$ cat config.mk
export PLATFORM = ihp-sg13g2
export DESIGN_NAME = march_bist_ctrl
export DESIGN_NICKNAME = d
export VERILOG_FILES = /design/src/rtl/bist_pkg.sv /design/src/rtl/march_elem_rom.sv /design/src/rtl/march_bist_ctrl.sv
export SDC_FILE = /design/constraint.sdc
export NUM_CORES = 1
export LEC_CHECK = 0
export ABC_AREA = 1
export ABC_CLOCK_PERIOD_IN_PS = 3430
export BUFFER_PORTS_ARGS = -buffer_cell sg13g2_buf_4
export CAP_MARGIN = 20
export CORE_AREA = 18 18 81 84
export DETAILED_ROUTE_END_ITERATION = 7
export DIE_AREA = 0 0 99 102
export GPL_TIMING_DRIVEN = 0
export PLACE_DENSITY = 0.84
export SLEW_MARGIN = 40
export SYNTH_ARGS = -nofsm -noshare
export SYNTH_HDL_FRONTEND = slang
export SYNTH_HIERARCHICAL = 1
export SYNTH_SLANG_ARGS = --single-unit
$ cat constraint.sdc
create_clock -name clk -period 3.43 [get_ports clk]
set_clock_uncertainty 0.15 [all_clocks]
set_input_delay 0.343 -clock clk [delete_from_list [all_inputs] [get_ports clk]]
set_output_delay 0.343 -clock clk [all_outputs]
set_load 0.05 [all_outputs]
$ cat src/rtl/bist_pkg.sv
// bist_pkg: shared state enum, March C- element table and op descriptor for the BIST sequencer
package bist_pkg;

    typedef enum logic [1:0] {IDLE, RUN, DONE} state_t;

    localparam int NUM_ELEM = 6;

    // Per-element properties, bit e describes element Ee
    localparam logic [NUM_ELEM-1:0] ELEM_DOWN   = 6'b011000;
    localparam logic [NUM_ELEM-1:0] ELEM_TWO_OP = 6'b011110;
    localparam logic [NUM_ELEM-1:0] OP0_READ    = 6'b111110;
    localparam logic [NUM_ELEM-1:0] OP0_POL     = 6'b010100;

    typedef struct packed {
        logic is_read;
        logic pol;
        logic down;
        logic last_op;
    } elem_op_t;

endpackage

$ cat src/rtl/march_elem_rom.sv
// march_elem_rom: combinational lookup of (element, op) to read/write, polarity, direction and last-op flag
module march_elem_rom
    import bist_pkg::*;
(
    input  logic [2:0] i_elem,
    input  logic       i_op,
    output elem_op_t   o_info
);

    // The second op of every two-op element is a write of the inverted background
    always_comb begin
        o_info.is_read = ~i_op & OP0_READ[i_elem];
        o_info.pol     = i_op ? ~OP0_POL[i_elem] : OP0_POL[i_elem];
        o_info.down    = ELEM_DOWN[i_elem];
        o_info.last_op = i_op | ~ELEM_TWO_OP[i_elem];
    end

endmodule

$ cat src/rtl/march_bist_ctrl.sv
// march_bist_ctrl: March C- memory BIST sequencer with start/done/fail handshake (BIST_DIAG_EN adds fail_addr/fail_elem)
module march_bist_ctrl
    import bist_pkg::*;
#(
    parameter int data_width = 4,
    parameter int ad_width   = 4
) (
    input  logic                  clk,
    input  logic                  rst,
    input  logic                  start,
    output logic [ad_width-1:0]   mem_addr,
    output logic [data_width-1:0] mem_wdata,
    output logic                  mem_we,
    output logic                  mem_re,
    input  logic [data_width-1:0] mem_rdata,
`ifdef BIST_DIAG_EN
    output logic [ad_width-1:0]   fail_addr,
    output logic [2:0]            fail_elem,
`endif
    output logic                  done,
    output logic                  fail
);

    state_t                r_state;
    logic [2:0]            r_elem;
    logic                  r_op;
    logic [ad_width-1:0]   r_addr;
    logic                  r_fin;
    logic [ad_width-1:0]   r_mem_addr;
    logic [data_width-1:0] r_mem_wdata;
    logic                  r_mem_we;
    logic                  r_mem_re;
    logic                  r_done;
    logic                  r_fail;
    logic                  r_vld;
    logic [data_width-1:0] r_exp;
`ifdef BIST_DIAG_EN
    logic [2:0]            r_iss_elem;
    logic [ad_width-1:0]   r_cmp_addr;
    logic [2:0]            r_cmp_elem;
    logic [ad_width-1:0]   r_fail_addr;
    logic [2:0]            r_fail_elem;
`endif

    elem_op_t   w_info;
    logic [2:0] w_next_elem;
    logic       w_addr_end;
    logic       w_mismatch;
    logic       w_issue;

    march_elem_rom u_rom (
        .i_elem (r_elem),
        .i_op   (r_op),
        .o_info (w_info)
    );

    // Element boundary, compare result and whether an op goes out this edge
    always_comb begin
        w_next_elem = r_elem + 3'd1;
        w_addr_end  = w_info.down ? (r_addr == '0) : (r_addr == '1);
        w_mismatch  = (r_state == RUN) && r_vld && (mem_rdata != r_exp);
        w_issue     = (r_state == RUN) ? !r_fin : start;
    end

    // Sequencer: issues one op per cycle, compares reads two edges later, drains after the last op
    always_ff @(posedge clk or posedge rst) begin
        if (rst) begin
            r_state     <= IDLE;
            r_elem      <= '0;
            r_op        <= 1'b0;
            r_addr      <= '0;
            r_fin       <= 1'b0;
            r_mem_addr  <= '0;
            r_mem_wdata <= '0;
            r_mem_we    <= 1'b0;
            r_mem_re    <= 1'b0;
            r_done      <= 1'b0;
            r_fail      <= 1'b0;
            r_vld       <= 1'b0;
            r_exp       <= '0;
`ifdef BIST_DIAG_EN
            r_iss_elem  <= '0;
            r_cmp_addr  <= '0;
            r_cmp_elem  <= '0;
            r_fail_addr <= '0;
            r_fail_elem <= '0;
`endif
        end else begin
            r_vld <= r_mem_re;
            r_exp <= r_mem_wdata;
`ifdef BIST_DIAG_EN
            r_cmp_addr <= r_mem_addr;
            r_cmp_elem <= r_iss_elem;
`endif
            if (w_mismatch) begin
                r_state  <= DONE;
                r_done   <= 1'b1;
                r_fail   <= 1'b1;
                r_mem_we <= 1'b0;
                r_mem_re <= 1'b0;
                r_elem   <= '0;
                r_op     <= 1'b0;
                r_addr   <= '0;
                r_fin    <= 1'b0;
`ifdef BIST_DIAG_EN
                r_fail_addr <= r_cmp_addr;
                r_fail_elem <= r_cmp_elem;
`endif
            end else if (r_state == RUN && r_fin) begin
                r_mem_we <= 1'b0;
                r_mem_re <= 1'b0;
                if (r_vld && !r_mem_re) begin
                    r_state <= DONE;
                    r_done  <= 1'b1;
                    r_fin   <= 1'b0;
                end
            end else if (w_issue) begin
                r_state     <= RUN;
                r_done      <= 1'b0;
                r_fail      <= 1'b0;
                r_mem_addr  <= r_addr;
                r_mem_wdata <= {data_width{w_info.pol}};
                r_mem_we    <= ~w_info.is_read;
                r_mem_re    <= w_info.is_read;
`ifdef BIST_DIAG_EN
                r_iss_elem  <= r_elem;
                if (r_state != RUN) begin
                    r_fail_addr <= '0;
                    r_fail_elem <= '0;
                end
`endif
                if (!w_info.last_op) begin
                    r_op <= 1'b1;
                end else begin
                    r_op <= 1'b0;
                    if (!w_addr_end) begin
                        r_addr <= w_info.down ? r_addr - ad_width'(1) : r_addr + ad_width'(1);
                    end else if (r_elem == 3'(NUM_ELEM - 1)) begin
                        r_elem <= '0;
                        r_addr <= '0;
                        r_fin  <= 1'b1;
                    end else begin
                        r_elem <= w_next_elem;
                        r_addr <= ELEM_DOWN[w_next_elem] ? '1 : '0;
                    end
                end
            end
        end
    end

    assign mem_addr  = r_mem_addr;
    assign mem_wdata = r_mem_wdata;
    assign mem_we    = r_mem_we;
    assign mem_re    = r_mem_re;
    assign done      = r_done;
    assign fail      = r_fail;
`ifdef BIST_DIAG_EN
    assign fail_addr = r_fail_addr;
    assign fail_elem = r_fail_elem;
`endif

endmodule
-- After elaboration in Yosys (flattened, before gate mapping)
Memory sizes are Yosys's and may differ from the RTL's.
Index checks and enable logic that the tools add are counted.
- $add $sub $neg: 3
- magnitude comparators: 2
- equal/unequal tests: 6
- muxes and demuxes: 49
- bitwise operators: 8
- reduce and logical (&&, ||, !) cells: 20
- operators by type and width (cell ; number):
    $mux W4 ; 8
    $mux W1 ; 31
    $mux W3 ; 6
    $reduce_bool A3 Y1 ; 4
    $lt A3 B4 Y1 const B ; 2
    $mux W2 ; 4
    $not A1 Y1 ; 6
    $reduce_and A3 Y1 ; 2
    $reduce_bool A2 Y1 ; 3
    $reduce_and A5 Y1 ; 1
    $add A4 B1 Y4 const B ; 1
    $eq A4 B4 Y1 const B ; 1
    $logic_and A1 B1 Y1 ; 4
    $logic_not A4 Y1 ; 1
    $ne A4 B4 Y1 ; 1
    $reduce_and A2 Y1 ; 2
    $reduce_and A4 Y1 ; 1
    $sub A4 B1 Y4 const B ; 1
    $add A3 B1 Y3 const B ; 1
    $eq A3 B3 Y1 const B ; 1
    $ne A3 B2 Y1 const B ; 1
    $eq A2 B1 Y1 const B ; 1
    $logic_not A1 Y1 ; 2
    $ne A2 B2 Y1 const B ; 1
    2 further kinds ; 2
- flip-flop bits (word level): 22
- ROM bits: 40
- input bits: 7
- output and inout port bits: 12
- memories: 5
- memories (memory ; words ; width ; rd ports ; clocked after memory_dff ; write ports ; line ; source):
    (name not given) ; 8 ; 1 ; 1 ; 0 ; 0 ; march_elem_rom.sv:14 ; o_info.down = ELEM_DOWN[i_elem];
    (name not given) ; 8 ; 1 ; 1 ; 0 ; 0 ; march_elem_rom.sv:15 ; o_info.last_op = i_op | ~ELEM_TWO_OP[i_elem];
    (name not given) ; 8 ; 1 ; 1 ; 0 ; 0 ; march_elem_rom.sv:12 ; o_info.is_read = ~i_op & OP0_READ[i_elem];
    (name not given) ; 8 ; 1 ; 1 ; 0 ; 0 ; march_bist_ctrl.sv:144 ; r_addr <= ELEM_DOWN[w_next_elem] ? '1 : '0;
    (name not given) ; 8 ; 1 ; 1 ; 0 ; 0 ; march_elem_rom.sv:13 ; o_info.pol = i_op ? ~OP0_POL[i_elem] : OP0_POL[i_elem];

-- Depth between registers and ports, before layout
Gate-level depths: netlist of the first run.
- word-level depth: 10
- mapped depth: 12
- mapped depth without buffers: 12

-- Hierarchy
The synthesis of the first run kept the hierarchy.
- modules (own cells, without submodules) (module ; instances ; cells each ; area each (µm²) ; seq. area each (µm²)):
    march_bist_ctrl ; 1 ; 138 ; 2050.3 ; 1028.8
    march_elem_rom ; 1 ; 12 ; 119.8 ; 0.0

-- Worst setup path after synthesis of the first run
Ideal clock, no wire load.
- path kind: reg2reg
- from: register r_elem[0]
- to: register r_elem[0]
- arrival: 1.062 ns
- required time: 3.160 ns
- path slack: 2.098 ns
- stages on the path, launching flop included: 11
- buffers on the path: 0
- cell sequence: dfrbpq_1 > a21oi_1 > nor2b_1 > inv_2 > nor2_1 > nand3_1 > nand2_2 > nand2b_1 > nand2_2 > nand2_1 > nand2_1
- RTL lines (what ; line ; source):
    from (decl) ; march_bist_ctrl.sv:25 ; logic [2:0] r_elem;
    from (signal assigned) ; march_bist_ctrl.sv:143 ; r_elem <= w_next_elem;

==> impl_metrics.ini, run 1 <==
[clock_tree]
cts.htree.levels = 2
cts_tree = built
ctsHoldBuffers = 0
cts_root_buf = buf_2
path_clk_slew_ns = 0.07
cts.sinks = 21
clkLatencyLatePin_ns = 0.20
clock_tree.buffer_depth = 2
numCtsBuffers = 5
post_cts_resized = 0
post_cts_setup_repair_bufs = 0

[yosys]
mapped_nets = 157
synth_largest_type_area_fraction_pct = 47.41
post_synth_most_frequent_cells = 26 x nand2_1, 21 x dfrbpq_1, 20 x nor2_1
synth_top_cells_by_area = dfrbpq_1 47%, nand2_1 8.7%, nor2_1 6.7%
post_synth_instance_area_um2 = 2170
synth.avg_cell_area_um2 = 14.47
synth_largest_area_cell = dfrbpq_1
synth-seq-cells = 21
synth_cell_types = 23
ys.warnings.count = 4
synth.most_common_cell = nand2_1
synth-seq-area-share_pct = 47.41
post_synth_inst_count = 150
dominantRegCellSynth = dfrbpq_1

[critical_path]
timing.reg2reg.setup_slack_ns = 1.92
worst-setup-path-type = reg -> reg
startpoint_type = flop
rr_worst_depth = 10
arrival_ns = 1.44
timing.critical_path.from = r_elem[2]
crit_top_cell = nor2_1
timing.critical_path.fanout_max = 7
crit_chain = nand2_1 -> nor2b_1 -> inv_2 -> nor2_1 -> nand3_1 -> nand2_2 -> nand2_2 -> a21oi_1 -> nor2_1 -> nor2_1
capture_point_of_the_worst_reg_to_reg_path = r_addr[2]
cp.buffers_inverters = 1
worst_path_dominant_cell_family = simple AND/OR/NAND/NOR gates
critical_path_cell_count = 10
cpPeakStageDelay_ns = 0.25
crit_path_end = r_addr[2]
reg2reg_from = r_elem[2]
cp.required_ns = 3.35
critPathCaptureType = flop
crit_path_top_delay_cell = dfrbpq_1

[hold_path]
timing.hold.worst.class = reg -> reg
worstHoldStart = mem_re

[pwr]
ir_worst_vdd_mv = 2.864
power-per-cell-area_nw_per_um2 = 429.9
cellLeakagePower_uw = 0.1093

[route]
route.metal3.wl_um = 1417
metal4_layer_wire_length_in_the_routed_design_um = 261
detailedRoute.firstPassIterationCount = 4
wirelength_metal2_um = 2197
remaining_drc_errors = 0
detail_route.wl_per_cell_um = 21.41
avgViaCountPerCell = 5.901
dr.first_iter.drc_count = 53
route.vias.total = 1068
ant_nets = 0
wirelength_um = 3875

[finish]
num_antenna_cells = 0
number_of_nets_in_the_finished_design = 187
finalNonFillerCells = 181
layout-drive-gt1-share_pct = 26.52
areaGrowthSynthToFinish_pct = 16.56

[global_routing]
global_route.overflow_total = 0
grt_start_max_net_pins = 9
wire_length_of_the_first_global_routing_pass_um = 6544
antenna_found_initial = 0
grt_usage_pct = 5.903
first_global_vias = 1056

[place]
finalWeightedCongestion = 0.4355
port_buffers = 18
dpl.hpwl_um = 3163
dp_cell_count = 173

[die]
width_of_the_chip_um = 99
floorplan.die_area_um2 = 10100
boundaryPins = 19
placement_rows = 17
floorplan.tapcells = 0
initial_standard_cell_utilization_of_the_core_pct = 54.12
floorplan.core_area_um2 = 4010
die-height_um = 102

[sta]
setup_violating_endpoint_count_in_the_final_report = 0
final-hold-violation-count = 0
unrepaired_setup_endpoints_after_global_routing = false
final.setup.tns_ns = 0
tightestPinTransition_ns = 0.2450
achievable-frequency_ghz = 0.6602
slew_headroom_pct = 90.23
final.period_utilization_pct = 44.16
final.min_clock_period_ns = 1.515
fanout_violations = 0
report.final.slew_viol_count = 0

[job]
maxCapViolations = 0

[status]
outcome = complete, no violations
[where the power goes]
group / switching (uW) / total (uW) / internal (uW)
Combinational: 293 / 478 / 185
Clock: 53.9 / 85.8 / 31.8
Sequential: 54.9 / 524 / 469
Total: 402 / 1090 / 685
[metal layers]
| layer | share of wire (%) | vias to the layer above | track usage, % |
|---|---|---|---|
| Metal1 | - | 551 | - |
| Metal2 | 57 | 470 | 16.97 |
| Metal3 | 37 | 47 | 7.618 |
| Metal4 | 6.7 | 0 | 0 |
| Metal5 | 0 | - | 0 |
[final cells by class]
cell class	count	area, um^2
buffer	4	36.29
clock buffer	5	45.36
clock inverter	3	16.33
fill	202	1481
inverter	21	134.3
multi-input combinational	104	970.7
sequential	21	1029
timing repair buffer	23	297.6
[stage by stage]
| stage | utilization (%) | power, uW | hold slack, ns | instance area, um^2 | setup slack, ns |
|---|---|---|---|---|---|
| 3_3_place_gp | 60.63 | 976.5 | 0.06311 | 2431 | 1.941 |
| 4_1_cts | 63.08 | 1090 | 0.08356 | 2529 | 1.913 |
| 3_5_place_dp | 61.54 | 1005 | 0.06547 | 2468 | 1.958 |
| 6_report | 63.08 | 1087 | 0.08390 | 2529 | 1.915 |
| 2_1_floorplan | - | 857.2 | 0.1196 | 2170 | 2.098 |
| 5_1_grt | 63.08 | 1156 | 0.09028 | 2529 | 1.710 |
[logic make-up (layout without fill, tap and decap cells)]
logic type	after synthesis	count (layout)	share of synthesized area [%]
AND/OR/NAND/NOR	81	81	32.69
buffers and inverters	25	56	7.860
flip-flops	21	21	47.41
AO/OA/AOI/OAI	18	18	8.194
multiplexers	3	3	2.508
XOR/XNOR	2	2	1.338
[worst min-delay path by stage]
| stage | end | cells after the start |
|---|---|---|
| after floorplan | r_fin | 2 |
| after global placement | r_vld | 0 |
| after detailed placement | r_vld | 0 |
| after CTS | r_vld | 0 |
| after global routing | r_vld | 0 |
| final | r_vld | 0 |
[placed cells by master (no fill, tap or decap), types with 3 or more instances in the layout]
cell type  count
nand2_2        6
mux2_1         3
nor2_2         4
dfrbpq_1      21
o21ai_1       10
nor2b_2        5
nand3_1        8
inv_1         19
buf_2          5
buf_4         19
nor2_1        20
nor2b_1        3
nand2_1       26
a21oi_1        5
inv_4          3
nand4_1        4
buf_1          8
[registers in the layout (all words and copies together), names as in the netlist]
name,flops
fail,1
mem_re,1
r_fin,1
r_addr,4
r_exp,1
mem_addr,4
r_vld,1
r_elem,3
mem_we,1
mem_wdata,1
r_state,2
r_op,1
[worst reg2reg max path, delay by kind of cell (launching register included)]
kind | cells | stage delay (ns)
AND/OR/NAND/NOR | 8 | 0.79
flip-flops | 1 | 0.25
AO/OA/AOI/OAI | 1 | 0.14
buffers and inverters | 1 | 0.06
(Power assumes the default switching activity.)
==> run 2, diff against run 1 <==
ABC_CLOCK_PERIOD_IN_PS = 1400   (was 3430)
CORE_AREA = not set   (was 18 18 81 84)
CORE_UTILIZATION = 56   (was not set)
DIE_AREA = not set   (was 0 0 99 102)
clock period = 1.4 ns   (was 3.43 ns; I/O delays follow)
==> impl_metrics.ini, run 2 (synthesized netlist as in run 1, its figures left out) <==
[place]
finalWeightedCongestion = 0.4355
port_buffers = 18
dpl.hpwl_um = 2959

[finish]
areaGrowthSynthToFinish_pct = 24.41
layout-drive-gt1-share_pct = 36.13
layout.cells.most_common = nand2_1
finish.utilization_pct = 72.09
num_antenna_cells = 0
number_of_nets_in_the_finished_design = 197
layout.cells.most_common_list = 23 x nand2_1, 19 x inv_1, 19 x buf_4, 19 x dfrbpq_1, 15 x buf_1

[critical_path]
timing.reg2reg.setup_slack_ns = 0.04
crit_chain = buf_2 -> nand2_2 -> nor2b_2 -> inv_2 -> nor2_2 -> nand3_1 -> nand2_2 -> nand2b_2 -> nand2_2 -> nand2_1 -> nand2_1
cp.required_ns = 1.34
arrival_ns = 1.30
reg2reg_from = r_elem[0]
crit_top_cell = nand2_2
crit_path_top_delay_cell = dfrbpq_2
startpoint_type = flop
timing.critical_path.fanout_max = 4
critPathCaptureType = flop
cpPeakStageDelay_ns = 0.21
worst-setup-path-type = reg -> reg
capture_point_of_the_worst_reg_to_reg_path = r_elem[2]
rr_worst_depth = 11

[global_routing]
first_global_vias = 1074
global_route.overflow_total = 0
wire_length_of_the_first_global_routing_pass_um = 6451
antenna_found_initial = 0
grt_start_max_net_pins = 9
grt_usage_pct = 6.314

[pwr]
ir_worst_vdd_mv = 4.414
power-per-cell-area_nw_per_um2 = 1031
cellLeakagePower_uw = 0.08430

[die]
initial_standard_cell_utilization_of_the_core_pct = 57.95
placement_rows = 16
die-height_um = 97.25
boundaryPins = 19
floorplan.core_area_um2 = 3745
floorplan.tapcells = 0
floorplan.die_area_um2 = 9458
width_of_the_chip_um = 97.25

[route]
detail_route.wl_per_cell_um = 21.27
dr.first_iter.drc_count = 110
route.vias.total = 1096
detailedRoute.firstPassIterationCount = 4
ant_nets = 0
remaining_drc_errors = 0
avgViaCountPerCell = 5.738
wirelength_um = 4063

[hold_path]
timing.hold.worst.class = reg -> reg
worstHoldStart = mem_re
worst_hold_path.endpoint = r_vld
timing.hold.worst_path_depth = 0

[status]
outcome = complete, no violations

[sta]
slew_headroom_pct = 90.40
final.period_utilization_pct = 97.34
unrepaired_setup_endpoints_after_global_routing = true
final.min_clock_period_ns = 1.363
final.setup.tns_ns = 0
tightestPinTransition_ns = 0.2407
setup_violating_endpoint_count_in_the_final_report = 0
report.final.slew_viol_count = 0
achievable-frequency_ghz = 0.7338
fanout_violations = 0
final-hold-violation-count = 0

[clock_tree]
numCtsBuffers = 5
cts_tree = built
cts.sinks = 21
clock_tree.buffer_depth = 2
clkLatencyLatePin_ns = 0.19
cts_root_buf = buf_2
path_clk_slew_ns = 0.07
cts.htree.levels = 2

[job]
maxCapViolations = 0
[run 2: changes by cell type in the layout (fill, tap and decap cells not counted), sizes merged]
cell         previous run  this run
dlygate4sd3             0         1
buf                    32        41
[run 2: worst max path at each step]
stage | endpoint | from | depth (start not counted) | slack, ns
2_1_floorplan | r_elem[0] | r_elem[0] | 10 | 0.07
3_3_place_gp | r_addr[2] | r_elem[0] | 10 | -0.1
3_5_place_dp | r_addr[2] | r_elem[0] | 11 | -0.24
4_1_cts | r_addr[1] | r_elem[0] | 12 | -0.005
5_1_grt | r_addr[2] | r_elem[0] | 11 | -0.03
6_report | r_elem[2] | r_elem[0] | 11 | 0.04
[run 2: per-stage QoR]
stage	instances	setup WS [ns]	hold slack (ns)	area [um^2]	power, uW
floorplan	150	0.06780	0.1194	2170	2100
global placement	168	-0.09723	0.06218	2431	2389
detailed placement	174	-0.2445	0.06607	2475	2462
CTS	187	-0.004911	0.003876	2595	2673
global route	191	-0.02854	0.08783	2700	2944
finish	191	0.03721	0.08347	2700	2783
[run 2: per-layer routing]
metal   vias up  GRT usage [%]  wire length (um)
Metal5        -              0                29
Metal4        4              0               127
Metal2      493          18.69              2430
Metal3       26          8.044              1475
Metal1      573              -                 -
[run 2: repair_timing]
item	in CTS	in global routing
hold endpoints to repair	0	1
pin swaps	2	5
setup buffers	5	3
endpoints found under the setup margin	8	7
hold buffers	0	1
gates resized for setup	6	17
[run 2: where the power goes]
part | switching, uW | internal (uW)
clock network | 131 | 77.9
registers | 141 | 1150
logic | 766 | 522
total | 1040 | 1750
[run 2: critical path: cells and delay by family (launching register included)]
family | cells | cell delay (ns)
DFF | 1 | 0.21
buffers and inverters | 2 | 0.13
and+or+nand+nor | 9 | 0.76
[run 2: final cells by class]
cell class | instances | area, um^2
flip-flops and latches | 21 | 1032
clock inverters | 3 | 16.33
clock buffers | 5 | 45.36
repair buffers | 33 | 397.4
multi-input cells | 104 | 1038
inverters | 21 | 134.3
fillers | 174 | 1045
plain buffers | 4 | 36.29
==> run 3, diff against run 2 <==
ABC_AREA = not set   (was 1)
CORE_AREA = 18 18 81 84   (was not set)
CORE_UTILIZATION = not set   (was 56)
DIE_AREA = 0 0 99 102   (was not set)
PLACE_DENSITY = 0.81   (was 0.84)
==> impl_metrics.ini, run 3 <==
[status]
outcome = finished, violations left
failed_checks = negative setup slack

[yosys]
synth.most_common_cell = dfrbpq_1
combinational_family_with_the_most_area_after_synthesis = simple AND/OR/NAND/NOR gates
mapped_nets = 127
post_synth_inst_count = 120
synth_largest_type_area_fraction_pct = 49.31
synth_cell_types = 32
post_synth_xor_area_fraction_pct = 2.783
synth_top_cells_by_area = dfrbpq_1 49%, mux2_1 7.8%, a21oi_1 4.3%
post_synth_most_frequent_cells = 21 x dfrbpq_1, 10 x a21oi_1, 9 x mux2_1, 9 x nor2_1, 8 x o21ai_1
post_synth_instance_area_um2 = 2087
synth_simple_gate_area_share_pct = 23.48
synth.avg_cell_area_um2 = 17.39
synth-seq-cells = 21
ys.warnings.count = 4
dominantRegCellSynth = dfrbpq_1
synth_compound_area_share_pct = 11.48
synth-seq-area-share_pct = 49.31
synthMuxAreaShare_pct = 8.783
synth_largest_area_cell = dfrbpq_1

[critical_path]
crit_path_top_delay_cell = dfrbpq_2
crit_chain = buf_8 -> nor2b_2 -> mux2_2 -> nand2b_2 -> or4_1 -> buf_1 -> nand2_2 -> nand4_1 -> a21oi_1
worst-setup-path-type = reg -> reg
cpPeakStageDelay_ns = 0.21
arrival_ns = 1.37
cp.required_ns = 1.33
timing.critical_path.fanout_max = 4
critPathCaptureType = flop
startpoint_type = flop

[route]
remaining_drc_errors = 0
route.metal3.wl_um = 1781
avgViaCountPerCell = 6.683
wirelength_um = 4625
dr.first_iter.drc_count = 163
detailedRoute.firstPassIterationCount = 4
ant_nets = 0
route.vias.total = 1223
metal4_layer_wire_length_in_the_routed_design_um = 445
wirelength_metal2_um = 2375
detail_route.wl_per_cell_um = 25.27

[clock_tree]
path_clk_slew_ns = 0.07
clkLatencyLatePin_ns = 0.20
cts.htree.levels = 2
cts.sinks = 21
cts_root_buf = buf_2
numCtsBuffers = 5
cts_tree = built
clock_tree.buffer_depth = 2

[finish]
areaGrowthSynthToFinish_pct = 34.09
num_antenna_cells = 0
layout.cells.most_common = buf_1
layout.cells.most_common_list = 32 x buf_1, 18 x dfrbpq_1, 18 x buf_4, 12 x buf_2
layout-drive-gt1-share_pct = 31.69
finalNonFillerCells = 183
fillers = 162
design_area_um2 = 2798
number_of_nets_in_the_finished_design = 189

[die]
floorplan.core_area_um2 = 4010
placement_rows = 17
width_of_the_chip_um = 99
floorplan.tapcells = 0
die-height_um = 102
boundaryPins = 19
initial_standard_cell_utilization_of_the_core_pct = 52.04
floorplan.die_area_um2 = 10100

[global_routing]
wire_length_of_the_first_global_routing_pass_um = 6847
grt_usage_pct = 6.174
grt_start_max_net_pins = 9
antenna_found_initial = 0
global_route.overflow_total = 0
first_global_vias = 1090

[sta]
achievable-frequency_ghz = 0.6944
final.period_utilization_pct = 102.9
final-hold-violation-count = 0
final.min_clock_period_ns = 1.440
slew_headroom_pct = 90.58
tightestPinTransition_ns = 0.2362
setup_ws_ns = -0.04001
fanout_violations = 0
setup_violating_endpoint_count_in_the_final_report = 3
report.final.slew_viol_count = 0
unrepaired_setup_endpoints_after_global_routing = true

[place]
finalWeightedCongestion = 0.4355
placed_cell_area_um2 = 2391
port_buffers = 18
dp_cell_count = 144
dpl.hpwl_um = 2838

[pwr]
power-per-cell-area_nw_per_um2 = 1069
ir_worst_vdd_mv = 12.53
cellLeakagePower_uw = 0.1023

[job]
maxCapViolations = 0

[hold_path]
timing.hold.worst.class = reg -> reg
## run 3: cell types whose count changed after synthesis, sizes merged, moves of 3 or more
cell | before | now
nand2 | 32 | 6
inv | 21 | 5
nor2 | 24 | 11
mux2 | 3 | 10
nand3 | 8 | 1
nand2b | 2 | 8
a21o | 1 | 4
a21oi | 7 | 10
and2 | 0 | 3
nor2b | 8 | 5
## run 3: kinds of logic after synthesis
| family | after synthesis |
|---|---|
| buf+inv | 11 |
| flops | 21 |
| simple gates | 50 |
| xor+xnor | 4 |
| mux | 10 |
| compound gates | 24 |
## run 3: path summary, 6_finish.rpt
| path | startpoint | end | slack (ns) | cells after the start |
|---|---|---|---|---|
| max | r_elem[2] | r_elem[2] | -0.04 | 9 |
| min | mem_re | r_vld | 0.12 | 0 |
| max reg2reg | r_elem[2] | r_elem[2] | -0.04 | 9 |
| min reg2reg | mem_re | r_vld | 0.12 | 0 |
| max in group asynchronous | rst | mem_addr[1] | 0.59 | 4 |
| min in group asynchronous | rst | r_addr[3] | 0.20 | 3 |
## run 3: layout make-up
| cell class | count | area (um^2) | area share [%] |
|---|---|---|---|
| clock inverter | 3 | 16.33 | 0.5837 |
| inverter | 5 | 27.22 | 0.9728 |
| timing repair buffer | 57 | 613.3 | 21.92 |
| buffer | 4 | 30.84 | 1.102 |
| multi-input combinational | 88 | 1031 | 36.84 |
| clock buffer | 5 | 45.36 | 1.621 |
| sequential | 21 | 1034 | 36.97 |
## run 3: critical path, delay by kind of cell (launching register included)
kind            cells  cell delay, ns
compound gates      1            0.10
buf+inv             2            0.19
flops               1            0.21
mux                 1            0.13
simple gates        5            0.54
## run 3: timing repair
| action | CTS | global route |
|---|---|---|
| setup buffers | 21 | 14 |
| endpoints found under the hold margin | 0 | 1 |
| setup endpoints to repair | 7 | 10 |
| pin swaps | 8 | 12 |
| gates resized for setup | 10 | 21 |
| hold buffers | 0 | 1 |
## run 3: per-stage QoR
step	setup slack (ns)	power, uW	util (%)	hold WS (ns)	setup TNS, ns
2_1_floorplan	0.01510	2082	-	0.1220	0
3_3_place_gp	-0.07119	2363	58.55	0.08684	-0.07931
3_5_place_dp	-0.2819	2429	59.64	0.08568	-1.186
4_1_cts	-0.04104	2755	65.79	0.003967	-0.1231
5_1_grt	-0.1488	3159	69.77	0.1222	-0.7265
6_report	-0.04001	2990	69.77	0.1154	-0.07244
## run 3: power by group
part	internal, uW	switching [uW]	total (uW)
Clock	78.0	134	212
Combinational	750	758	1510
Sequential	1130	138	1270
Total	1960	1030	2990
## run 3: layer usage
metal   global-route usage (%)  part of all wire, %  vias to the layer above
Metal1                       -                    -                      560
Metal2                   16.46                   51                      564
Metal3                   8.361                   39                       93
Metal4                  0.7992                  9.6                        6
Metal5                       0                 0.50                        -
